--- config.mk ---
export PLATFORM = ihp-sg13g2
export DESIGN_NAME = multiplier_8bit
export DESIGN_NICKNAME = d
export VERILOG_FILES = /design/src/rtl/multiplier_8bit.sv
export SDC_FILE = /design/constraint.sdc
export NUM_CORES = 1
export LEC_CHECK = 0
export BUFFER_PORTS_ARGS = -buffer_cell sg13g2_buf_2
export CAP_MARGIN = 20
export CORE_MARGIN = 20
export CORE_UTILIZATION = 51
export CTS_CLUSTER_SIZE = 4
export DETAILED_ROUTE_END_ITERATION = 7
export GPL_TIMING_DRIVEN = 0
export HOLD_SLACK_MARGIN = 0.12
export PLACE_DENSITY_LB_ADDON = 0.15
export SLEW_MARGIN = 20
export SYNTH_ARGS = -nofsm -noshare
export SYNTH_HDL_FRONTEND = slang
export SYNTH_SLANG_ARGS = --single-unit
--- constraint.sdc ---
create_clock -name clk -period 1.41 [get_ports clk]
set_clock_uncertainty 0.15 [all_clocks]
set_input_delay 0 -clock clk [delete_from_list [all_inputs] [get_ports clk]]
set_output_delay 0 -clock clk [all_outputs]
set_load 0.1 [all_outputs]
--- src/rtl/multiplier_8bit.sv ---
// Shift-add multiply-accumulate: product = multiplicand * multiplier + addend, inverse of the 8-bit divider.
// Latency 9 edges after acceptance (1 with a zero operand); strt is only taken while idle and never queued.
module multiplier_8bit (
    input  logic        clk,
    input  logic        rst,
    input  logic        strt,
    input  logic [7:0]  multiplicand,
    input  logic [7:0]  multiplier,
    input  logic [7:0]  addend,
    output logic [15:0] product,
    output logic        idle
);

    // Encoding shared with the divider so one controller can drive both.
    typedef enum logic [1:0] {
        IDLE     = 2'b00,
        UNUSED   = 2'b01,
        POSTCALC = 2'b10,
        CALC     = 2'b11
    } state_t;

    state_t      state;
    logic [15:0] acc;
    logic [15:0] mcand_reg;
    logic [7:0]  mplier_reg;
    logic [2:0]  cnt;

    always_ff @(posedge clk or posedge rst) begin
        if (rst) begin
            state      <= IDLE;
            idle       <= 1'b1;
            product    <= 16'd0;
            acc        <= 16'd0;
            mcand_reg  <= 16'd0;
            mplier_reg <= 8'd0;
            cnt        <= 3'd0;
        end else begin
            case (state)
                IDLE: begin
                    if (strt) begin
                        acc        <= {8'd0, addend};
                        mcand_reg  <= {8'd0, multiplicand};
                        mplier_reg <= multiplier;
                        cnt        <= 3'd0;
                        idle       <= 1'b0;
                        // A zero operand leaves only the addend, so skip the scan.
                        if (multiplicand == 8'd0 || multiplier == 8'd0)
                            state <= POSTCALC;
                        else
                            state <= CALC;
                    end
                end
                CALC: begin
                    if (mplier_reg[0])
                        acc <= acc + mcand_reg;
                    mcand_reg  <= mcand_reg << 1;
                    mplier_reg <= mplier_reg >> 1;
                    cnt        <= cnt + 3'd1;
                    if (cnt == 3'd7)
                        state <= POSTCALC;
                end
                POSTCALC: begin
                    product <= acc;
                    state   <= IDLE;
                    idle    <= 1'b1;
                end
                default: begin
                    state <= IDLE;
                    idle  <= 1'b1;
                end
            endcase
        end
    end

endmodule
==> metrics.yaml, run 1 <==
hold_path_class: "flip-flop to flip-flop"
dr_total_vias: 3906
die_h_um: 156
final_layout_size_suffix_gt1_frac: 0.231
post-route-min-period_ns: 1.64
p_sw_mw: 2.96
status: "finished with violations"
tapCellCount: 0
path_class: "flip-flop to flip-flop"
rows: 29
finalCritPeriodShare: 1.16
reg2reg_slack_ns: -0.23
syn_inst: 441
core_um2: 12600
pwr-share-clk: 0.160
worstPathArrival_ns: 1.71
setup_viol_count_final: 13
numClockSinks: 62
root_buffer: "buf_4"
utilization: 0.712
die_area_um2: 24300
min_to: "mplier_reg[6]$_DFFE_PP0P_"
yosys_warnings: 1
rr_worst_depth: 9
min_delay_path_depth: 2
ioPinCount: 44
hold_viol_final: 0
drv_fanout: 1
fin_ws_ns: -0.228
finalWirelength_um: 15900
synthTopCellsByArea: "dfrbpq_1 (44%), o21ai_1 (7.8%), mux2_1 (5.8%), nand2_1 (4.5%), a21oi_1 (3.7%)"
firstDrtPassIters: 4
die_w_um: 156
rsz0062_at_grt: "yes"
power_leakage_nw: 295
cp_slowest_cell: "dfrbpq_2"
avgRoutedWirePerCell_um: 25.7
critPathCaptureType: "flip-flop"
syn_nets: 468
power.density_nw_per_um2: 954
grt_pass1_vias: 3624
n_antenna_cell: 0
grt_max_degree: 17
clkTransAtPathRegs_ns: 0.03
finalNonFillerCells: 618
multiInputGateArea_um2: 3290
grt_pass1_wl_um: 24000
place_ws_ns: -0.453
fmax_ghz: 0.611
port_buffers: 43
slew_headroom: 0.901
p_sw_frac: 0.345
max-cap-violations: 0
report.final.slew_viol_count: 0
dp.cells: 514
required_ns: 1.48
peakVddDrop_uv: 20000
wl_metal4_um: 1270
remaining_drc_errors: 0
initial_core_util: 0.541
pwr-share-seq: 0.407
pwr-share-comb: 0.434
violations: "fanout limit, setup timing"
vias_per_cell: 6.32
antenna_found_initial: 0
synth_largest_area_cell: "dfrbpq_1"
r2r_start: "mcand_reg[3]$_DFFE_PP0P_"
syn_area_um2: 6830
grt-ovfl-total: 0
yosys.area.top_type_share: 0.444
r2r-end: "acc[9]$_DFFE_PP0P_"
synth.distinct_cells: 32
ys_ff_latch: 62
slowest_delay_ns: 0.23
clk_latency_ns: 0.34
cts_tree: "done"
min_from: "mplier_reg[7]$_DFFE_PP0P_"
ctsLongestPathBuffers: 2
cts_made_buffers: 17
layout.nets: 645
regArea_um2: 3080
htreeDepth: 4
worstSetupStartpointType: "flip-flop"
drt_iter0_markers: 349
cp_max_fo: 7
grt_use_total: 0.0890
synthFlopType: "dfrbpq_1"
worst_pin_slew_ns: 0.248
synthToLayoutAreaGrowth_pct: 31.5
nFillCells: 601
path_cells: "buf_2 > nor2_2 > nor3_2 > a21o_2 > a22oi_1 > a221oi_1 > xnor2_1 > a21o_1 > mux2_1"
ant_nets: 0
metal2_length_um: 8150
wl_metal3_um: 6460
hpwl_um: 10600
place_congestion: 0.490
syn_area_per_cell_um2: 15.5
p_int_mw: 5.62
yosysSeqAreaShare: 0.444
kinds of logic (layout without fill, tap and decap cells):
| family | count (synthesis) | count (layout) | synth area share |
|---|---|---|---|
| simple gates | 154 | 154 | 0.195 |
| compound gates | 125 | 125 | 0.185 |
| buf+inv | 65 | 242 | 0.0900 |
| flops | 62 | 62 | 0.444 |
| mux | 22 | 22 | 0.0584 |
| xor+xnor | 13 | 13 | 0.0276 |
cell usage after synthesis (7+ instances only):
| cell type | instances |
|---|---|
| a21o_1 | 13 |
| a21oi_1 | 28 |
| a22oi_1 | 15 |
| and2_1 | 17 |
| buf_1 | 20 |
| buf_2 | 7 |
| buf_8 | 10 |
| dfrbpq_1 | 62 |
| inv_1 | 26 |
| mux2_1 | 22 |
| nand2_1 | 42 |
| nand3_1 | 24 |
| nor2_1 | 28 |
| nor3_1 | 10 |
| o21ai_1 | 59 |
| xnor2_1 | 7 |
critical path: cells and delay by family (launching register included):
kind,cells,cell delay (ns)
simple gates,2,0.20
compound gates,4,0.61
buf+inv,1,0.11
xor+xnor,1,0.14
mux,1,0.09
flops,1,0.23
final cells by class:
| type | instances | share of cell area |
|---|---|---|
| Buffer | 28 | 0.0357 |
| Clock buffer | 17 | 0.0436 |
| Clock inverter | 2 | 0.00121 |
| Inverter | 26 | 0.0161 |
| Multi-Input combinational cell | 314 | 0.365 |
| Sequential cell | 62 | 0.342 |
| Timing Repair Buffer | 169 | 0.196 |
cells in the final DEF, fill, tap and decap left out, types with 3 or more instances in the layout:
cell,netlist,layout
or2_1,4,3
inv_1,26,26
mux2_1,22,22
and2_1,17,15
o21ai_1,59,59
a22oi_1,15,15
a21oi_1,28,24
buf_2,7,58
xor2_1,6,6
nand2b_1,6,6
dlygate4sd3_1,0,36
a21oi_2,3,7
and3_1,6,6
nand2_1,42,35
buf_4,2,4
xnor2_1,7,7
buf_1,20,88
buf_8,10,28
nor3_1,10,8
nand2_2,0,7
nor4_1,5,4
dfrbpq_1,62,40
dfrbpq_2,0,22
nand3_1,24,24
nor2_2,1,7
a21o_1,13,13
nor2_1,28,22
a221oi_1,6,6
how the worst max path moves through the flow:
stage                                         from             endpoint  cells past startpoint
after floorplan           mcand_reg[3]$_DFFE_PP0P_   acc[9]$_DFFE_PP0P_                     10
after global placement          acc[0]$_DFFE_PP0P_   acc[9]$_DFFE_PP0P_                      8
after detailed placement      state[1]$_DFFE_PP0P_   acc[3]$_DFFE_PP0P_                     11
after CTS                 mcand_reg[4]$_DFFE_PP0P_  acc[14]$_DFFE_PP0P_                     11
after global routing            acc[5]$_DFFE_PP0P_  acc[14]$_DFFE_PP0P_                     11
final                     mcand_reg[3]$_DFFE_PP0P_   acc[9]$_DFFE_PP0P_                      9
timing repair:
item,in CTS,in global routing
resized for setup,40,37
pin swaps,26,39
setup buffers,36,29
endpoints found under the hold margin,43,0
hold buffers,36,0
setup endpoints to repair,45,41
power by group through the flow:
stage          Sequential (mW)  Clock [mW]  Combinational (mW)
2_1_floorplan             3.79           0                1.96
3_3_place_gp              3.41           0                2.90
6_report                  3.49        1.37                3.72
4_1_cts                   3.45        1.38                3.36
5_1_grt                   3.53        1.47                4.00
3_5_place_dp              3.43           0                3.05
routing by layer:
layer | track usage | share of wire
Metal5 | 0 | 0.0016
Metal4 | 0.00210 | 0.080
Metal3 | 0.127 | 0.41
Metal2 | 0.242 | 0.51
metrics by stage:
step	TNS (ns)	hold slack, ns	cell area, um2	power [mW]
CTS	-1.27	0.122	8740	8.19
global placement	-2.17	0.0364	7230	6.31
finish	-1.91	0.139	8990	8.58
detailed placement	-5.25	0.0386	7440	6.48
floorplan	-0.108	-0.0397	6840	5.75
global route	-3.02	0.151	8990	8.99
Note: power is estimated with default switching activity, not from simulation.
==> inputs of run 2 (changes only) <==
CTS_BUF_LIST = sg13g2_buf_16   (was default)
==> run 2 against run 1 <==
The run still ends with fanout limit, setup timing unresolved. Clock-buffer cell count did not move. Final cell count is 3.4% lower. Sequential share of layout area shrank 0.51 points. Power grew 10%. Via count shrank 5.1%. Global-route usage fell by 0.22 points. Fmax grew 2.4%. Register-to-register slack better by 0.04 ns. Largest power group unchanged. Core utilization is 0.82 points higher. Setup slack gained 0.039 ns. Sequential power about the same. Hold slack got worse by 0.0028 ns.
==> metrics.yaml, run 2 (synthesis gave the netlist of run 1 again) <==
status: "finished with violations"
violations: "fanout limit, setup timing"
pwr-share-clk: 0.253  # +0.093
grt_pass1_vias: 3534  # -2.5%
nFillCells: 563  # -6.3%
drt_iter0_markers: 231  # -34%
ant_nets: 0  # unchanged
required_ns: 1.35  # -0.13 ns
post-route-min-period_ns: 1.60  # -0.0387 ns
cp_max_fo: 6  # -1
firstDrtPassIters: 4  # unchanged
fin_area_um2: 9090  # +1.2%
pwr-share-comb: 0.380  # -0.054
slew_headroom: 0.900  # about the same
clkTransAtPathRegs_ns: 0.02  # about the same
critPathCaptureType: "flip-flop"
antenna_found_initial: 0  # unchanged
cts_tree: "done"
power.density_nw_per_um2: 1040  # +9.0%
layout.nets: 624  # -3.3%
wl_metal4_um: 760  # -40%
fmax_ghz: 0.625  # +2.4%
clk_latency_ns: 0.22  # -0.12 ns
htreeDepth: 4  # unchanged
finalCritPeriodShare: 1.13  # -0.0274
die_h_um: 156  # unchanged
numClockSinks: 62  # unchanged
setup_viol_count_final: 13  # unchanged
grt_use_total: 0.0868  # -0.00220
die_area_um2: 24300  # unchanged
finalWirelength_um: 15200  # -4.3%
hold_viol_final: 0  # unchanged
p_sw_frac: 0.318  # -0.0268
p_sw_mw: 3.01  # +1.7%
fin_setup_tns_ns: -1.84  # +0.0620 ns
core_um2: 12600  # unchanged
drv_fanout: 1  # unchanged
p_int_mw: 6.45  # +15%
reg2reg_slack_ns: -0.19  # +0.04 ns
dr_total_vias: 3706  # -5.1%
initial_core_util: 0.541  # unchanged
remaining_drc_errors: 0  # unchanged
max-cap-violations: 0  # unchanged
vias_per_cell: 6.21  # -1.8%
n_antenna_cell: 0  # unchanged
path_class: "flip-flop to flip-flop"
place_ws_ns: -0.453  # unchanged
peakVddDrop_uv: 31600  # +58%
synthToLayoutAreaGrowth_pct: 33.1
die_w_um: 156  # unchanged
rows: 29  # unchanged
cts_made_buffers: 17  # unchanged
dpl-instance-area_um2: 7440  # unchanged
ioPinCount: 44  # unchanged
report.final.slew_viol_count: 0  # unchanged
grt_max_degree: 17  # unchanged
topRoutingLayerUsed: "Metal5"
tapCellCount: 0  # unchanged
grt-ovfl-total: 0  # unchanged
final_common_cell: "buf_1"
layout_common_cells: "buf_1 (76), o21ai_1 (59), buf_2 (59), dfrbpq_1 (46), nand2_1 (38)"
worstPathArrival_ns: 1.54  # -0.17 ns
hpwl_um: 10600  # unchanged
power.total_mw: 9.46  # +10%
root_buffer: "buf_16"
pwr-share-seq: 0.368  # -0.039
grt_pass1_wl_um: 23500  # -2.0%
ctsLongestPathBuffers: 2  # unchanged
rsz0062_at_grt: "yes"
port_buffers: 43  # unchanged
avgRoutedWirePerCell_um: 25.5  # -0.89%
fin_ws_ns: -0.189  # +0.0387 ns
worstSetupStartpointType: "flip-flop"
worst_pin_slew_ns: 0.249  # +0.00125 ns
place_congestion: 0.490  # unchanged
hold_path_class: "flip-flop to flip-flop"
metal2_length_um: 8170  # +0.27%
power_leakage_nw: 301  # +2.1%
final_layout_size_suffix_gt1_frac: 0.221  # -0.0103
wl_metal3_um: 6290  # -2.6%
[run 2: cell type report]
type | count | area [um2] | share of cell area
inverters | 26 | 147 | 0.0162
flip-flops and latches | 62 | 3070 | 0.337
clock buffers | 17 | 771 | 0.0848
multi-input cells | 314 | 3260 | 0.359
clock inverters | 2 | 10.9 | 0.00120
plain buffers | 28 | 321 | 0.0353
repair buffers | 148 | 1520 | 0.167
[run 2: final timing paths]
| path | startpoint | end | cells past startpoint |
|---|---|---|---|
| hold reg to reg | mplier_reg[6]$_DFFE_PP0P_ | mplier_reg[5]$_DFFE_PP0P_ | 2 |
| setup / recovery | acc[5]$_DFFE_PP0P_ | acc[13]$_DFFE_PP0P_ | 11 |
| min in group asynchronous | rst | mcand_reg[4]$_DFFE_PP0P_ | 4 |
| setup reg to reg | acc[5]$_DFFE_PP0P_ | acc[13]$_DFFE_PP0P_ | 11 |
| hold / removal | mplier_reg[6]$_DFFE_PP0P_ | mplier_reg[5]$_DFFE_PP0P_ | 2 |
| max in group asynchronous | rst | mplier_reg[3]$_DFFE_PP0P_ | 6 |
[run 2: stage by stage]
step / utilization / hold WS, ns / instances
after CTS: 0.707 / 0.136 / 583
after floorplan: - / -0.0397 / 441
after detailed placement: 0.590 / 0.0386 / 514
after global routing: 0.720 / 0.147 / 597
after global placement: 0.572 / 0.0364 / 484
final: 0.720 / 0.137 / 597
[run 2: critical path, cell delays in order (launching register included)]
cell	delay [ns]
dfrbpq_2	0.20
o21ai_1	0.15
buf_2	0.13
inv_2	0.03
a22oi_1	0.09
buf_4	0.13
buf_2	0.08
and3_1	0.12
a21oi_2	0.10
xnor2_1	0.13
or3_1	0.14
o21ai_1	0.04
[run 2: power groups by stage]
stage          Sequential (mW)  Clock [mW]  Combinational [mW]
2_1_floorplan             3.79           0                1.96
3_3_place_gp              3.41           0                2.90
3_5_place_dp              3.43           0                3.05
4_1_cts                   3.46        2.41                3.32
5_1_grt                   3.53        2.48                3.87
6_report                  3.48        2.39                3.59
[run 2: metal layers]
layer | up-vias | GRT usage
Metal1 | 1887 | -
Metal2 | 1661 | 0.232
Metal3 | 156 | 0.127
Metal4 | 2 | 0.00191
Metal5 | - | 0
[run 2: what timing repair did]
action / CTS / global route
hold buffers: 26 / 0
pin swaps: 26 / 31
cloned: 0 / 0
endpoints found under the setup margin: 39 / 40
gates resized for setup: 41 / 25
endpoints found under the hold margin: 39 / 0
setup buffers: 31 / 18
==> inputs of run 3 (changes only) <==
RECOVER_POWER = 100   (was default)
==> run 3 against run 2 <==
The run still ends with fanout limit, setup timing unresolved. Clock-buffer cell count did not move. Largest power group unchanged. Highest routed layer is now Metal4. Non-clock buffer count is the same. Combinational power down 2%. Die area stayed put.
==> metrics.yaml, run 3 (synthesis gave the netlist of run 1 again) <==
port_buffers: 43  # unchanged
metal2_length_um: 8020  # -1.8%
hold_path_class: "flip-flop to flip-flop"
peakVddDrop_uv: 25600  # -19%
grt_pass1_vias: 3534  # unchanged
rsz0062_at_grt: "yes"
grt_pass1_wl_um: 23500  # unchanged
place_congestion: 0.490  # unchanged
post-route-min-period_ns: 1.62  # +0.0219 ns
place_ws_ns: -0.453  # unchanged
hpwl_um: 10600  # unchanged
core_um2: 12600  # unchanged
finalCritPeriodShare: 1.15  # +0.0155
remaining_drc_errors: 0  # unchanged
required_ns: 1.35  # about the same
nFillCells: 576  # +2.3%
grt-ovfl-total: 0  # unchanged
final_layout_size_suffix_gt1_frac: 0.179  # -0.0419
antenna_found_initial: 0  # unchanged
vias_per_cell: 6.29  # +1.3%
worst_pin_slew_ns: 0.426  # +0.176 ns
wl_metal3_um: 6310  # +0.22%
tapCellCount: 0  # unchanged
cts_made_buffers: 17  # unchanged
grt_max_degree: 17  # unchanged
drt_iter0_markers: 270  # +17%
path_class: "flip-flop to flip-flop"
dr_total_vias: 3753  # +1.3%
worstPathArrival_ns: 1.56  # +0.02 ns
fin_area_um2: 9030  # -0.66%
n_antenna_cell: 0  # unchanged
ant_nets: 0  # unchanged
fmax_ghz: 0.617  # -1.4%
status: "finished with violations"
wl_metal4_um: 905  # +19%
fin_ws_ns: -0.211  # -0.0219 ns
worstSetupStartpointType: "flip-flop"
firstDrtPassIters: 5  # +1
critPathCaptureType: "flip-flop"
htreeDepth: 4  # unchanged
numClockSinks: 62  # unchanged
finalWirelength_um: 15200  # about the same
report.final.slew_viol_count: 0  # unchanged
final_common_cell: "buf_1"
power.density_nw_per_um2: 1040  # about the same
finalNonFillerCells: 597  # unchanged
whs_ns: 0.135  # -0.00193 ns
rows: 29  # unchanged
layout.nets: 624  # unchanged
die_h_um: 156  # unchanged
die_w_um: 156  # unchanged
dpl-instance-area_um2: 7440  # unchanged
grt_use_total: 0.0868  # unchanged
ioPinCount: 44  # unchanged
cp_max_fo: 6  # unchanged
root_buffer: "buf_16"
hold_viol_final: 0  # unchanged
ctsLongestPathBuffers: 2  # unchanged
avgRoutedWirePerCell_um: 25.5  # about the same
cts_tree: "done"
slew_headroom: 0.830  # -0.0704
initial_core_util: 0.541  # unchanged
drv_fanout: 1  # unchanged
layout_common_cells: "buf_1 (96), o21ai_1 (59), dfrbpq_1 (48), buf_2 (40), nand2_1 (38)"
synthToLayoutAreaGrowth_pct: 32.2
clkTransAtPathRegs_ns: 0.02  # about the same
die_area_um2: 24300  # unchanged
power_leakage_nw: 302  # about the same
max-cap-violations: 0  # unchanged
violations: "fanout limit, setup timing"
clk_latency_ns: 0.21  # about the same
dp.cells: 514  # unchanged
setup_viol_count_final: 21  # +8
-- run 3: cell count changes in the layout (fill, tap and decap cells not counted), moves of 2 or more --
cell	before	now
buf_1	76	96
buf_2	59	40
dfrbpq_1	46	48
dfrbpq_2	16	14
-- run 3: final timing paths --
| kind | slack (ns) | from | end | cells past startpoint |
|---|---|---|---|---|
| max | -0.21 | acc[5]$_DFFE_PP0P_ | acc[13]$_DFFE_PP0P_ | 11 |
| min | 0.13 | mplier_reg[6]$_DFFE_PP0P_ | mplier_reg[5]$_DFFE_PP0P_ | 2 |
| max reg2reg | -0.21 | acc[5]$_DFFE_PP0P_ | acc[13]$_DFFE_PP0P_ | 11 |
| min reg2reg | 0.13 | mplier_reg[6]$_DFFE_PP0P_ | mplier_reg[5]$_DFFE_PP0P_ | 2 |
| max in group asynchronous | 0.10 | rst | mplier_reg[3]$_DFFE_PP0P_ | 6 |
| min in group asynchronous | 0.48 | rst | mcand_reg[4]$_DFFE_PP0P_ | 4 |
-- run 3: worst max-delay path, stage by stage (launching register included) --
cell and delay [ns]:
dfrbpq_2 0.20, o21ai_1 0.15, buf_2 0.13, inv_2 0.03, a22oi_1 0.09, buf_4 0.14, buf_2 0.08, and3_1 0.12
a21oi_2 0.10, xnor2_1 0.13, or3_1 0.14, o21ai_1 0.04
-- run 3: layout make-up --
type,count,area [um2],area share
plain buffers,28,305,0.0337
clock buffers,17,771,0.0854
clock inverters,2,10.9,0.00121
inverters,26,145,0.0161
multi-input cells,314,3260,0.361
flip-flops and latches,62,3060,0.339
repair buffers,148,1480,0.164
-- run 3: timing repair --
action                                 4_1_cts  5_1_grt
pin swaps                                   26       31
gates resized for setup                     41       25
setup buffers                               31       18
hold buffers                                26        0
gates cloned                                 0        0
setup endpoints to repair                   39       40
endpoints found under the hold margin       39        0
-- run 3: routing by layer --
layer,share of wire,up-vias,GRT usage
Metal2,0.53,1698,0.232
Metal4,0.059,0,0.00191
Metal1,-,1885,-
Metal3,0.41,170,0.127
Metal5,0,-,0
-- run 3: stage by stage --
step / power, mW / util / setup TNS [ns]
4_1_cts: 9.19 / 0.707 / -1.24
2_1_floorplan: 5.75 / - / -0.108
3_3_place_gp: 6.31 / 0.572 / -2.17
6_report: 9.39 / 0.715 / -2.25
5_1_grt: 9.82 / 0.715 / -4.95
3_5_place_dp: 6.48 / 0.590 / -5.25
-- run 3: report_power, final --
group	internal [mW]	switching (mW)	total [mW]
combinational	1.46	2.08	3.53
sequential	3.20	0.275	3.47
clock	1.74	0.650	2.39
total	6.39	3.00	9.39
